**src/rtl/alu_functional_unit_pkg.sv**
```systemverilog
`default_nettype none
// ============================================================================
// Module      : alu_functional_unit_pkg
// Description : Shared opcode encoding, widths and CDB packet type for the
//               integer functional unit.
// Revision    : 1.0 - initial release
// ============================================================================
package alu_functional_unit_pkg;

    localparam int XLEN      = 32;
    localparam int ROB_IDX_W = 3;

    typedef enum logic [3:0] {
        ALU_ADD  = 4'd0,
        ALU_SUB  = 4'd1,
        ALU_AND  = 4'd2,
        ALU_OR   = 4'd3,
        ALU_XOR  = 4'd4,
        ALU_SLT  = 4'd5,
        ALU_SLTU = 4'd6,
        ALU_SLL  = 4'd7,
        ALU_SRL  = 4'd8,
        ALU_SRA  = 4'd9
    } alu_func_e;

    typedef struct packed {
        logic                 valid;
        logic [XLEN-1:0]      value;
        logic [ROB_IDX_W-1:0] rob_idx;
    } cdb_pkt_t;

    function automatic logic is_shift_op(input logic [3:0] op);
        return (op == ALU_SLL) || (op == ALU_SRL) || (op == ALU_SRA);
    endfunction

endpackage
`default_nettype wire

```
**src/rtl/alu_functional_unit_shifter.sv**
```systemverilog
`default_nettype none
// ============================================================================
// Module      : alu_functional_unit_shifter
// Description : Iterative shifter; moves up to SHIFT_STEP bit positions per
//               cycle and flags done on the cycle of its final step.
// Revision    : 1.0 - initial release
// ============================================================================
module alu_functional_unit_shifter #(
    parameter int XLEN       = 32,
    parameter int SHIFT_STEP = 1
) (
    input  logic            clk,
    input  logic            rst,
    input  logic            i_start,
    input  logic            i_flush,
    input  logic            i_left,
    input  logic            i_arith,
    input  logic [XLEN-1:0] i_data,
    input  logic [4:0]      i_shamt,
    output logic            o_done,
    output logic [XLEN-1:0] o_result
);

    localparam logic [4:0] c_step = 5'(SHIFT_STEP);

    logic [XLEN-1:0] work_q, work_d;
    logic [4:0]      cnt_q, cnt_d;
    logic            running_q, running_d;
    logic            left_q, left_d;
    logic            arith_q, arith_d;
    logic [4:0]      w_step;
    logic [XLEN-1:0] w_shifted;

    always_comb begin
        w_step = (cnt_q < c_step) ? cnt_q : c_step;
        if (left_q) begin
            w_shifted = work_q << w_step;
        end else if (arith_q) begin
            w_shifted = $signed(work_q) >>> w_step;
        end else begin
            w_shifted = work_q >> w_step;
        end
    end

    always_comb begin
        work_d    = work_q;
        cnt_d     = cnt_q;
        running_d = running_q;
        left_d    = left_q;
        arith_d   = arith_q;
        if (i_flush) begin
            running_d = 1'b0;
        end else if (i_start) begin
            work_d    = i_data;
            cnt_d     = i_shamt;
            running_d = (i_shamt != 5'd0);
            left_d    = i_left;
            arith_d   = i_arith;
        end else if (running_q) begin
            work_d    = w_shifted;
            cnt_d     = cnt_q - w_step;
            running_d = (cnt_q != w_step);
        end
    end

    always_ff @(posedge clk) begin
        if (rst) begin
            work_q    <= '0;
            cnt_q     <= '0;
            running_q <= 1'b0;
            left_q    <= 1'b0;
            arith_q   <= 1'b0;
        end else begin
            work_q    <= work_d;
            cnt_q     <= cnt_d;
            running_q <= running_d;
            left_q    <= left_d;
            arith_q   <= arith_d;
        end
    end

    // Done coincides with the last step so the caller can capture o_result.
    assign o_done   = running_q && (cnt_q == w_step);
    assign o_result = w_shifted;

endmodule
`default_nettype wire

```
**src/rtl/alu_functional_unit.sv**
```systemverilog
`default_nettype none
// ============================================================================
// Module      : alu_functional_unit
// Description : Integer FU: single-cycle ALU plus iterative shifter, holding
//               the tagged result on a CDB request until granted.
// Revision    : 1.0 - initial release
// ============================================================================
module alu_functional_unit #(
    parameter int XLEN       = 32,
    parameter int ROB_IDX_W  = 3,
    parameter int SHIFT_STEP = 1
) (
    input  logic                 clk_in,
    input  logic                 rst_in,
    input  logic                 valid_in,
    input  logic [XLEN-1:0]      rval1_in,
    input  logic [XLEN-1:0]      rval2_in,
    input  logic [3:0]           opcode_in,
    input  logic [ROB_IDX_W-1:0] rob_idx_in,
    input  logic                 flush_in,
    input  logic                 cdb_grant_in,
    output logic                 fu_busy_out,
    output logic                 cdb_req_out,
    output logic [XLEN-1:0]      cdb_value_out,
    output logic [ROB_IDX_W-1:0] cdb_rob_idx_out,
    output logic                 issue_err_out
);

    import alu_functional_unit_pkg::*;

    localparam logic [1:0] c_state_idle   = 2'd0;
    localparam logic [1:0] c_state_shift  = 2'd1;
    localparam logic [1:0] c_state_result = 2'd2;

    logic [1:0]           state_q, state_d;
    logic [XLEN-1:0]      value_q, value_d;
    logic [ROB_IDX_W-1:0] tag_q, tag_d;
    logic                 err_q, err_d;

    alu_func_e       w_op;
    logic [4:0]      w_shamt;
    logic            w_is_shift;
    logic [XLEN-1:0] w_alu_res;
    logic            w_shift_start;
    logic            w_shift_done;
    logic [XLEN-1:0] w_shift_res;

    assign w_op       = alu_func_e'(opcode_in);
    assign w_shamt    = rval2_in[4:0];
    assign w_is_shift = is_shift_op(opcode_in);

    // Shift opcodes land here only with a zero shift amount.
    always_comb begin
        w_alu_res = '0;
        case (w_op)
            ALU_ADD:  w_alu_res = rval1_in + rval2_in;
            ALU_SUB:  w_alu_res = rval1_in - rval2_in;
            ALU_AND:  w_alu_res = rval1_in & rval2_in;
            ALU_OR:   w_alu_res = rval1_in | rval2_in;
            ALU_XOR:  w_alu_res = rval1_in ^ rval2_in;
            ALU_SLT:  w_alu_res = {{(XLEN-1){1'b0}}, ($signed(rval1_in) < $signed(rval2_in))};
            ALU_SLTU: w_alu_res = {{(XLEN-1){1'b0}}, (rval1_in < rval2_in)};
            ALU_SLL, ALU_SRL, ALU_SRA: w_alu_res = rval1_in;
            default:  w_alu_res = '0;
        endcase
    end

    always_comb begin
        state_d       = state_q;
        value_d       = value_q;
        tag_d         = tag_q;
        err_d         = err_q;
        w_shift_start = 1'b0;
        if (flush_in) begin
            state_d = c_state_idle;
        end else begin
            if (valid_in && (state_q != c_state_idle)) begin
                err_d = 1'b1;
            end
            case (state_q)
                c_state_idle: begin
                    if (valid_in) begin
                        tag_d = rob_idx_in;
                        if (w_is_shift && (w_shamt != 5'd0)) begin
                            w_shift_start = 1'b1;
                            state_d       = c_state_shift;
                        end else begin
                            value_d = w_alu_res;
                            state_d = c_state_result;
                        end
                    end
                end
                c_state_shift: begin
                    if (w_shift_done) begin
                        value_d = w_shift_res;
                        state_d = c_state_result;
                    end
                end
                c_state_result: begin
                    if (cdb_grant_in) begin
                        state_d = c_state_idle;
                    end
                end
                default: state_d = c_state_idle;
            endcase
        end
    end

    always_ff @(posedge clk_in) begin
        if (rst_in) begin
            state_q <= c_state_idle;
            value_q <= '0;
            tag_q   <= '0;
            err_q   <= 1'b0;
        end else begin
            state_q <= state_d;
            value_q <= value_d;
            tag_q   <= tag_d;
            err_q   <= err_d;
        end
    end

    alu_functional_unit_shifter #(
        .XLEN       (XLEN),
        .SHIFT_STEP (SHIFT_STEP)
    ) u_shifter (
        .clk      (clk_in),
        .rst      (rst_in),
        .i_start  (w_shift_start),
        .i_flush  (flush_in),
        .i_left   (w_op == ALU_SLL),
        .i_arith  (w_op == ALU_SRA),
        .i_data   (rval1_in),
        .i_shamt  (w_shamt),
        .o_done   (w_shift_done),
        .o_result (w_shift_res)
    );

    assign fu_busy_out     = (state_q != c_state_idle);
    assign cdb_req_out     = (state_q == c_state_result);
    assign cdb_value_out   = value_q;
    assign cdb_rob_idx_out = tag_q;
    assign issue_err_out   = err_q;

endmodule
`default_nettype wire
```
**config.mk**
```make
export PLATFORM = ihp-sg13g2
export DESIGN_NAME = alu_functional_unit
export DESIGN_NICKNAME = d
export VERILOG_FILES = /design/src/rtl/alu_functional_unit_pkg.sv /design/src/rtl/alu_functional_unit_shifter.sv /design/src/rtl/alu_functional_unit.sv
export SDC_FILE = /design/constraint.sdc
export NUM_CORES = 1
export LEC_CHECK = 0
export ABC_AREA = 1
export BUFFER_PORTS_ARGS = -buffer_cell sg13g2_buf_2
export CAP_MARGIN = 20
export CORE_ASPECT_RATIO = 0.7
export CORE_MARGIN = 20
export CORE_UTILIZATION = 50
export DETAILED_ROUTE_END_ITERATION = 10
export PLACE_DENSITY = 0.81
export SKIP_CTS_REPAIR_TIMING = 1
export SLEW_MARGIN = 20
export SYNTH_ARGS = -nofsm -noshare
export SYNTH_HDL_FRONTEND = slang
export SYNTH_HIERARCHICAL = 1
export SYNTH_SLANG_ARGS = --single-unit
```
**constraint.sdc**
```tcl
create_clock -name clk_in -period 3.3 [get_ports clk_in]
set_input_delay 0.495 -clock clk_in [delete_from_list [all_inputs] [get_ports clk_in]]
set_output_delay 0.495 -clock clk_in [all_outputs]
set_load 0.02 [all_outputs]
```
# Yosys cells after proc, flatten, opt, wreduce, memory -nomap -nowiden
# Index checks and enable logic that the tools add are counted.
totals:
  input_bits: 76
  wordCells: 81
  out_inout_bits: 38
  regBits: 78
classes:
  muxes: 23
  n_eq_ne: 17
  reduce_logical: 19
  order_cmp: 3
  bitwise: 4
  add_sub_neg: 3
  shift: 3
op_table:
  columns: ["op", "count"]
  rows:
  - ["32-bit case mux with 8 select lines", 1]
  - ["32-bit 2-to-1 mux", 7]
  - ["32-bit less-than comparator", 2]
  - ["32-bit case mux with 2 select lines", 1]
  - ["32-bit adder", 1]
  - ["32-bit AND", 1]
  - ["32-bit bitwise OR", 1]
  - ["32-bit by 5-bit << shifter with 32-bit output", 1]
  - ["32-bit by 5-bit >> shifter with 32-bit output", 1]
  - ["32-bit by 5-bit >>> shifter with 32-bit output", 1]
  - ["32-bit subtractor", 1]
  - ["32-bit XOR", 1]
  - ["4-bit by 3-bit == test with 1-bit output, second input constant", 4]
  - ["5-bit 2-to-1 mux", 3]
  - ["4-bit by 2-bit == test with 1-bit output, second input constant", 2]
  - ["4-bit == test, second input constant", 2]
  - ["2-bit 2-to-1 mux", 4]
  - ["1-bit 2-to-1 mux", 6]
  - ["2-bit inequality test, second input constant", 3]
  - ["2-bit case mux with 3 select lines", 1]
  - ["2-bit AND reduction", 3]
  - ["3-bit AND reduction", 2]
  - ["2-bit nonzero test", 3]
  - ["5-bit == test", 1]
  - ["16 further kinds", 19]

# Longest topological paths before layout
# Gate-level depths: netlist (run 1).
depth:
  depth_word: 10
  ltp_mapped: 54
  depth_no_buf: 54

# Modules after synthesis
# Netlist (run 1), hierarchy kept.
by_module_without_submodules:
  columns: ["mod", "area_each_um2", "n_inst", "cells_each", "seq_area_each_um2"]
  rows:
  - ["alu_functional_unit", 9455.6, 1, 919, 1861.6]
  - ["alu_functional_unit_shifter", 5122.1, 1, 386, 1959.6]

# Worst setup path before layout (run 1)
# OpenSTA, ideal clock, no wires.
synth_timing:
  kind: "input -> register"
  start: "input port rval1_in[1]"
  end: "register value_q[31], in the netlist cdb_value_out[31]"
  stages: 39
  path_buffers: 1
  setup_ns: 0.121
  arrival_time_ns: 3.334
  setup_slack_ns: -0.155
  required_time_ns: 3.179
  cell_sequence: "buf_8 > xor2_1 > inv_2 > o21ai_1 > a21oi_2 > a21oi_2 > nand2_2 > nand3_1 > nand3_1 > nand2_2 > nand3_1 > nand3_1 > nand3_1 > nand2_2 > nand3_1 > nand2_2 > nand3_1 > nand2_2 > [... 3 more ...] > nand2_2 > nand3_1 > nand2_2 > nand3_1 > nand2_2 > nand3_1 > nand2_2 > nand3_1 > nand2_2 > nand3_1 > nand2_2 > nand3_1 > nand2_1 > nor2_2 > nor2b_2 > nand2_2 > nand2_2 > a21oi_2"
synth_between:
  elab_chain_cells: 5
  word_cells_on_any_way: 6
  classes_between: "add/sub: 2; mux: 4"
synth_rtl:
  columns: ["element", "line", "source"]
  rows:
  - ["from (decl)", "alu_functional_unit.sv:16", "input logic [XLEN-1:0] rval1_in,"]
  - ["32-bit subtractor / 32-bit adder (equally long branches)", "alu_functional_unit.sv:57, alu_functional_unit.sv:56", null]
  - ["32-bit case mux with 8 select lines *", "alu_functional_unit.sv:55", "case (w_op)"]
  - ["32-bit 2-to-1 mux *", "alu_functional_unit.sv:84", "if (w_is_shift && (w_shamt != 5'd0)) begin"]
  - ["32-bit 2-to-1 mux *", "alu_functional_unit.sv:82", "if (valid_in) begin"]
  - ["32-bit case mux with 2 select lines *", "alu_functional_unit.sv:80", "case (state_q)"]
  - ["to (signal assigned)", "alu_functional_unit.sv:117", "value_q <= value_d;"]
  - ["to (decl)", "alu_functional_unit.sv:36", "logic [XLEN-1:0] value_q, value_d;"]
# Mark *: on every way between the ends. The rest lies on a longest branch, timed or not. The select of a mux whose other input is x is not followed.
# A chain may end at the register's enable or synchronous reset.

# Worst setup path after layout (run 1)
layout_timing:
  start: "input port rval1_in[1]"
  end: "register value_q[27], in the netlist cdb_value_out[27]"
# Same word-level chain as after synthesis.

==> flow_summary.yaml, run 1 <==
status:
  outcome: "finished with violations"
  failed_checks: "max-fanout violations, negative setup slack"
global_routing:
  grt_pass1_vias: 9665
  grt_most_used_layer: "Metal2"
  metal3_usage: 0.223
  grt_pass1_wl_mm: 62.7
  grt_overflow: 0
  antenna_found_initial: 0
  grt_use_total: 0.121
  grt_max_degree: 17
  grt_use_metal4: 0.00196
  use_metal2: 0.262
sta:
  setup_tns_ps: -1430
  rsz0062_at_grt: "true"
  layout_setup_ws_ps: -255
  tightestPinTransition_ps: 446
  max_clock_freq_mhz: 281
  hold_slack_ps: 286
  period_needed_ps: 3560
  finClkSkew_ps: 5.60
  post-route-period-util: 1.08
  finalSetupViolCount: 8
  maxSlewViolCount: 0
  drv_fanout: 1
  hold_viol: 0
  slew_headroom: 0.822
placement:
  gp_congestion: 0.515
  port-buffer-count: 113
  hpwl_mm: 34.1
hold_path:
  worstHoldPathType: "reg -> reg"
worst_setup_path:
  critical_path_required_ps: 3480
  critPathCaptureType: "flop"
  cpPeakStageDelay_ps: 240
  critPathArrivalTime_ps: 3730
  crit_type: "in -> reg"
  crit_path_max_fanout: 4
  cp_common_cell: "nand2_2"
  crit_slowest_cell: "nand4_1"
  startpoint_type: "input pin"
synthesis:
  synth_ff_type: "dfrbpq_1"
  synthesis.area_um2: 14600
  synth_warnings: 4
  seq_area_frac_synth: 0.262
  ys_types: 33
  netlist_instances: 1305
  synth-seq-cells: 78
  syn_area_per_cell_um2: 11.2
detailed_routing:
  routed_wl_mm: 43.1
  drtPass1Iterations: 5
  drt.antenna.violating_nets: 0
  drt-initial-drc-count: 1021
  wire_per_inst_um: 25.7
  drc: 0
  vias_per_cell: 6.17
  num_vias: 10300
cts:
  clk_pin_slew_ps: 30
  cts_buffers: 17
  htree_levels: 4
  clockBufferDepth: 2
  cts_sinks: 78
  insertion_delay_ps: 300
  cts_tree: "done"
  cts-root-buf: "buf_8"
floorplan:
  start_util: 0.512
  dieArea_um2: 44600
  num_rows: 37
  fp.dieW_um: 244
  die_h_um: 183
  core-area_um2: 28500
  nWellTaps: 0
  ios: 114
cells_and_area:
  fin_nets: 1750
  n_fill_cell: 1539
  drive_gt1_frac: 0.159
  multi_input_area_um2: 9270
  areaGrowthSynthToFinish_pct: 24.8
  mostFrequentLayoutCells: "216 x buf_1, 195 x nand2_1, 173 x nand3_1, 161 x a21oi_1, 131 x inv_1"
  final_common_cell: "buf_1"
  n_antenna_cell: 0
  fin_util: 0.639
  seq_area_um2: 3820
power:
  p_leak_nw: 742
  power_density_nw_per_um2: 164
  power_mw: 2.98
  peakVddDrop_uv: 4040
job:
  drv_cap: 0
==> path summary, 6_finish.rpt <==
path | start | endpoint | slack, ps | cells after the start
min reg2reg | cdb_rob_idx_out[0]$_SDFFE_PP0P_ | cdb_rob_idx_out[0]$_SDFFE_PP0P_ | 290 | 2
min | cdb_rob_idx_out[0]$_SDFFE_PP0P_ | cdb_rob_idx_out[0]$_SDFFE_PP0P_ | 290 | 2
max | rval1_in[1] | cdb_value_out[27]$_SDFFE_PP0P_ | -260 | 55
max reg2reg | u_shifter/cnt_q[2]$_SDFFE_PP0P_ | cdb_value_out[21]$_SDFFE_PP0P_ | 1370 | 11
==> worst max-delay path: cells and delay by family <==
kind,cells,cell delay [ps]
and+or+nand+nor,44,2350
AOI/OAI and AO/OA,2,150
buffers and inverters,9,710
==> cells by family (layout without fill, tap and decap cells) <==
logic type	after synthesis	in the layout	synth area share
compound gates	334	334	0.223
xor+xnor	8	8	0.00797
buf+inv	213	506	0.112
flops	78	78	0.262
mux	3	3	0.00411
other cells	2	78	0.000996
simple gates	667	667	0.390
==> metal layers <==
metal	routed length (µm)	up-vias	part of all wire
Metal5	460	-	0.011
Metal4	2820	44	0.065
Metal3	20900	580	0.48
Metal2	18900	4573	0.44
Metal1	-	5130	-
==> flip-flops by register name (all words and copies together) (netlist names) <==
register             count
u_shifter/running_q      1
u_shifter/cnt_q          5
state_q                  2
cdb_rob_idx_out          3
cdb_value_out           32
issue_err_out            1
u_shifter/work_q        32
u_shifter/arith_q        1
u_shifter/left_q         1
==> power breakdown <==
part | switching (mW) | internal (mW)
registers | 0.0133 | 1.32
logic | 0.378 | 0.223
clock network | 0.315 | 0.727
total | 0.707 | 2.27
==> cell usage after synthesis (27+ instances only) <==
cell type / n / share of area
nand3_1: 173 / 0.11
buf_1: 41 / 0.020
nor2_1: 84 / 0.042
inv_1: 130 / 0.049
nand2_2: 41 / 0.031
nand4_1: 27 / 0.020
dfrbpq_1: 78 / 0.26
o21ai_1: 106 / 0.066
nand2_1: 227 / 0.11
nand2b_1: 58 / 0.036
a21oi_1: 168 / 0.10
a22oi_1: 27 / 0.020
==> metrics by stage <==
stage	setup WS, ps	instance area [µm²]	std cells
floorplan	-149	15200	1381
global placement	-260	16800	1620
detailed placement	-388	16800	1620
CTS	-83.1	17600	1639
global route	-461	18200	1674
finish	-255	18200	1674
==> final cells by class <==
class,instances,area share
Sequential cell,78,0.210
Inverter,141,0.0442
Clock inverter,2,0.000599
Timing Repair Buffer,346,0.163
Tie cell,78,0.0311
Clock buffer,17,0.0412
Multi-Input combinational cell,1012,0.510
No activity file was read; power rests on OpenSTA's default activity.
==> run 2: changes to the inputs <==
--- a/config.mk
+++ b/config.mk
@@ -10,9 +10,10 @@
 export CAP_MARGIN = 20
 export CORE_ASPECT_RATIO = 0.7
 export CORE_MARGIN = 20
-export CORE_UTILIZATION = 50
+export CORE_UTILIZATION = 55
+export CTS_BUF_LIST = sg13g2_buf_16
 export DETAILED_ROUTE_END_ITERATION = 10
-export PLACE_DENSITY = 0.81
+export PLACE_DENSITY = 0.87
 export SKIP_CTS_REPAIR_TIMING = 1
 export SLEW_MARGIN = 20
 export SYNTH_ARGS = -nofsm -noshare
==> flow_summary.yaml, run 2 (synthesis results as in run 1) <==
job:
  drv_cap: 0
detailed_routing:
  drc: 0
  num_vias: 10600
  vias_per_cell: 6.41
  wl_metal4_mm: 3.48
  route.metal3.wl_mm: 20.8
  wire_per_inst_um: 26.0
  routed_wl_mm: 42.9
  drt.antenna.violating_nets: 0
  drt-metal2-wl_mm: 18.1
  drtPass1Iterations: 5
  drt-initial-drc-count: 1020
hold_path:
  min_path_cells: 2
  holdCritStartpoint: "issue_err_out$_SDFFE_PP0P_"
  whs_endpoint: "issue_err_out$_SDFFE_PP0P_"
  worstHoldPathType: "reg -> reg"
floorplan:
  dieArea_um2: 41300
  core-area_um2: 25700
  fp.dieW_um: 235
  start_util: 0.567
  ios: 114
  nWellTaps: 0
  num_rows: 35
  die_h_um: 176
cts:
  htree_levels: 4
  clockBufferDepth: 2
  insertion_delay_ps: 210
  cts_buffers: 17
  cts-root-buf: "buf_16"
  cts_tree: "done"
  clk_pin_slew_ps: 20
  cts_sinks: 78
global_routing:
  grt_pass1_vias: 9816
  grt_use_total: 0.132
  grt_pass1_wl_mm: 64.0
  grt_max_degree: 17
  grt_overflow: 0
  antenna_found_initial: 0
sta:
  finalSetupViolCount: 8
  setup_tns_ps: -2000
  drv_fanout: 1
  tightestPinTransition_ps: 532
  post-route-period-util: 1.09
  rsz0062_at_grt: "true"
  slew_headroom: 0.788
  period_needed_ps: 3610
  layout_setup_ws_ps: -311
  finClkSkew_ps: 8.98
  maxSlewViolCount: 0
  hold_viol: 0
  max_clock_freq_mhz: 277
cells_and_area:
  n_antenna_cell: 0
  final_common_cell: "nand2_1"
  final_cells: 1651
  areaGrowthSynthToFinish_pct: 22.4
  fin_util: 0.694
  mostFrequentLayoutCells: "206 x nand2_1, 203 x buf_1, 173 x nand3_1, 162 x a21oi_1, 132 x inv_1"
  fin_nets: 1727
  drive_gt1_frac: 0.147
placement:
  port-buffer-count: 113
  hpwl_mm: 34.6
  gp_congestion: 0.533
  place_inst: 1617
worst_setup_path:
  cpPeakStageDelay_ps: 230
  r2r_slack_ps: 1300
  critical_path_required_ps: 3390
  critPathArrivalTime_ps: 3710
  cp_common_cell: "nand3_1"
  critPathCaptureType: "flop"
  crit_path_max_fanout: 3
  crit_buf_inv: 5
  startpoint_type: "input pin"
  r2r-end: "cdb_value_out[10]$_SDFFE_PP0P_"
  r2r_cells: 10
  critical_path.top_delay_family: "simple AND/OR/NAND/NOR gates"
  r2r-start: "u_shifter/cnt_q[2]$_SDFFE_PP0P_"
  crit_slowest_cell: "nand4_1"
  crit_type: "in -> reg"
power:
  power_density_nw_per_um2: 167
  p_leak_nw: 589
  power_mw: 2.97
  peakVddDrop_uv: 3660
status:
  failed_checks: "max-fanout violations, negative setup slack"
  outcome: "finished with violations"
run 2: tightest hold or removal path, delay by kind of cell (launching register included):
kind	cells	cell delay [ps]
DFF	1	180
AOI/OAI and AO/OA	1	50
and+or+nand+nor	1	30
run 2: worst max-delay path by stage:
stage,cells after the start,slack (ps),to,start
2_1_floorplan,39,-150,cdb_value_out[31]$_SDFFE_PP0P_,rval1_in[1]
3_3_place_gp,35,-220,cdb_value_out[27]$_SDFFE_PP0P_,rval2_in[1]
3_5_place_dp,54,-410,cdb_value_out[0]$_SDFFE_PP0P_,rval2_in[1]
4_1_cts,39,-190,cdb_value_out[31]$_SDFFE_PP0P_,rval1_in[1]
5_1_grt,39,-510,cdb_value_out[31]$_SDFFE_PP0P_,rval1_in[1]
6_report,36,-310,cdb_value_out[26]$_SDFFE_PP0P_,rval2_in[1]
run 2: power breakdown:
part | internal [mW] | switching (mW)
Sequential | 1.32 | 0.0130
Combinational | 0.207 | 0.376
Clock | 0.744 | 0.312
Total | 2.27 | 0.701
run 2: layout make-up:
| type | count | area (µm²) |
|---|---|---|
| tie cells | 78 | 566 |
| repair buffers | 323 | 2660 |
| flip-flops and latches | 78 | 3820 |
| fillers | 1341 | 7870 |
| clock inverters | 2 | 10.9 |
| inverters | 141 | 802 |
| multi-input cells | 1012 | 9220 |
| clock buffers | 17 | 771 |
run 2: metrics by stage:
stage | worst slack [ps] | hold WS [ps] | area (µm²)
after floorplan | -149 | 291 | 15200
after global placement | -225 | 276 | 16800
after detailed placement | -411 | 281 | 16800
after CTS | -194 | 290 | 17600
after global routing | -508 | 308 | 17900
final | -311 | 290 | 17900
run 2: metal layers:
metal,vias up,track usage,share of wire
Metal1,5083,-,-
Metal2,4717,0.291,0.42
Metal3,735,0.240,0.48
Metal4,56,0.000854,0.081
Metal5,-,0.00159,0.012
==> run 3: changes to the inputs <==
--- a/config.mk
+++ b/config.mk
@@ -14,7 +14,6 @@
 export CTS_BUF_LIST = sg13g2_buf_16
 export DETAILED_ROUTE_END_ITERATION = 10
 export PLACE_DENSITY = 0.87
-export SKIP_CTS_REPAIR_TIMING = 1
 export SLEW_MARGIN = 20
 export SYNTH_ARGS = -nofsm -noshare
 export SYNTH_HDL_FRONTEND = slang
==> flow_summary.yaml, run 3 (synthesis results as in run 1) <==
status:
  outcome: "finished with violations"
  failed_checks: "max-fanout violations, negative setup slack"
cells_and_area:
  final_common_cell: "buf_1"
  final_cells: 1756
  n_fill_cell: 1239
  drive_gt1_frac: 0.147
  areaGrowthSynthToFinish_pct: 28.1
  fin_util: 0.726
  fin_area_um2: 18700
  mostFrequentLayoutCells: "307 x buf_1, 192 x nand2_1, 173 x nand3_1, 164 x a21oi_1, 130 x inv_1"
  n_antenna_cell: 0
  fin_nets: 1832
worst_setup_path:
  startpoint_type: "input pin"
  crit_type: "in -> reg"
  cpPeakStageDelay_ps: 210
  endpoint: "cdb_value_out[27]$_SDFFE_PP0P_"
  critical_path_required_ps: 3390
  critPathCaptureType: "flop"
  critPathArrivalTime_ps: 4070
  cp-startpoint: "rval1_in[1]"
  r2r-end: "cdb_value_out[10]$_SDFFE_PP0P_"
  cp_common_cell: "nand3_1"
  r2r_cells: 10
  crit_path_max_fanout: 2
  crit_slowest_cell: "nand4_1"
  r2r_slack_ps: 1260
  r2r-start: "u_shifter/cnt_q[2]$_SDFFE_PP0P_"
cts:
  cts_buffers: 17
  clk_pin_slew_ps: 20
  clockBufferDepth: 2
  cts_sinks: 78
  insertion_delay_ps: 220
  cts_tree: "done"
  cts_hold_buf: 0
  cts-root-buf: "buf_16"
  htree_levels: 4
power:
  internal_power_mw: 2.31
  p_leak_nw: 558
  power_density_nw_per_um2: 163
  peakVddDrop_uv: 4030
  power_frac_seq: 0.437
  clkPwrFrac: 0.346
  switchingPower_mw: 0.745
  power.share.combinational: 0.217
  swShare: 0.244
global_routing:
  antenna_found_initial: 0
  grt_use_total: 0.145
  use_metal2: 0.322
  grt_most_used_layer: "Metal2"
  grt_overflow: 0
  grt_pass1_vias: 10500
  grt_pass1_wl_mm: 70.0
  metal3_usage: 0.251
  grt_use_metal4: 0.0169
  grt_max_degree: 17
floorplan:
  die_h_um: 176
  core-area_um2: 25700
  dieArea_um2: 41300
  fp.dieW_um: 235
  ios: 114
  num_rows: 35
  start_util: 0.567
  nWellTaps: 0
sta:
  max_clock_freq_mhz: 252
  rsz0062_at_grt: "true"
  slew_headroom: 0.748
  drv_fanout: 1
  period_needed_ps: 3970
  finalSetupViolCount: 14
  hold_viol: 0
  tightestPinTransition_ps: 632
  layout_setup_ws_ps: -675
  finClkSkew_ps: 13.6
  post-route-period-util: 1.20
  maxSlewViolCount: 0
hold_path:
  holdCritStartpoint: "issue_err_out$_SDFFE_PP0P_"
  worstHoldPathType: "reg -> reg"
  min_path_cells: 2
detailed_routing:
  drc: 0
  routed_wl_mm: 47.3
  drt-initial-drc-count: 1387
  wire_per_inst_um: 26.9
  drtPass1Iterations: 6
  vias_per_cell: 6.54
  num_vias: 11500
  drt.antenna.violating_nets: 0
job:
  drv_cap: 0
placement:
  port-buffer-count: 113
  post_dp_cell_area_um2: 16800
  place_inst: 1617
  gp_congestion: 0.533
  hpwl_mm: 34.6
-- run 3: area by class of cell --
cell class / instances / area [µm²] / area share
tie cells: 78 / 566 / 0.0303
clock buffers: 17 / 771 / 0.0413
repair buffers: 428 / 3440 / 0.184
clock inverters: 2 / 10.9 / 0.000583
flip-flops and latches: 78 / 3820 / 0.205
multi-input cells: 1012 / 9260 / 0.496
inverters: 141 / 809 / 0.0433
-- run 3: how the worst min path moves through the flow --
| stage | end | slack [ps] |
|---|---|---|
| after CTS | issue_err_out$_SDFFE_PP0P_ | 290 |
| after floorplan | u_shifter/cnt_q[4]$_SDFFE_PP0P_ | 290 |
| after global placement | issue_err_out$_SDFFE_PP0P_ | 280 |
| after detailed placement | issue_err_out$_SDFFE_PP0P_ | 280 |
| after global routing | issue_err_out$_SDFFE_PP0P_ | 310 |
| final | issue_err_out$_SDFFE_PP0P_ | 290 |
-- run 3: critical path, delay by kind of cell --
| family | cells | cell delay (ps) |
|---|---|---|
| buffers and inverters | 7 | 670 |
| AO/OA/AOI/OAI | 4 | 460 |
| AND/OR/NAND/NOR | 26 | 2330 |
| XOR/XNOR | 1 | 140 |
-- run 3: power groups by stage --
stage	registers (mW)	clock network [mW]	logic [mW]
after CTS	1.33	1.06	0.596
after floorplan	1.35	0	0.316
after global routing	1.34	1.10	0.713
after detailed placement	1.34	0	0.534
after global placement	1.34	0	0.514
final	1.33	1.06	0.663
-- run 3: what timing repair did --
action / CTS / global route
setup buffers: 103 / 57
endpoints found under the setup margin: 7 / 18
resized for setup: 20 / 29
cloned: 0 / 0
pin swaps: 14 / 30
-- run 3: per-stage QoR --
stage                     setup TNS, ps  hold slack [ps]  total power, mW  setup WS, ps
final                             -5500              291             3.05          -675
after CTS                          -498              290             2.99         -95.6
after global routing              -7980              308             3.15          -826
after global placement            -1410              276             1.86          -225
after detailed placement          -3080              281             1.88          -411
after floorplan                    -329              291             1.67          -149
-- run 3: routing by layer --
| layer | part of all wire | vias to the layer above | routed length (µm) |
|---|---|---|---|
| Metal3 | 0.46 | 1077 | 21600 |
| Metal1 | - | 5290 | - |
| Metal2 | 0.40 | 4999 | 18900 |
| Metal5 | 0.016 | - | 779 |
| Metal4 | 0.13 | 115 | 5960 |
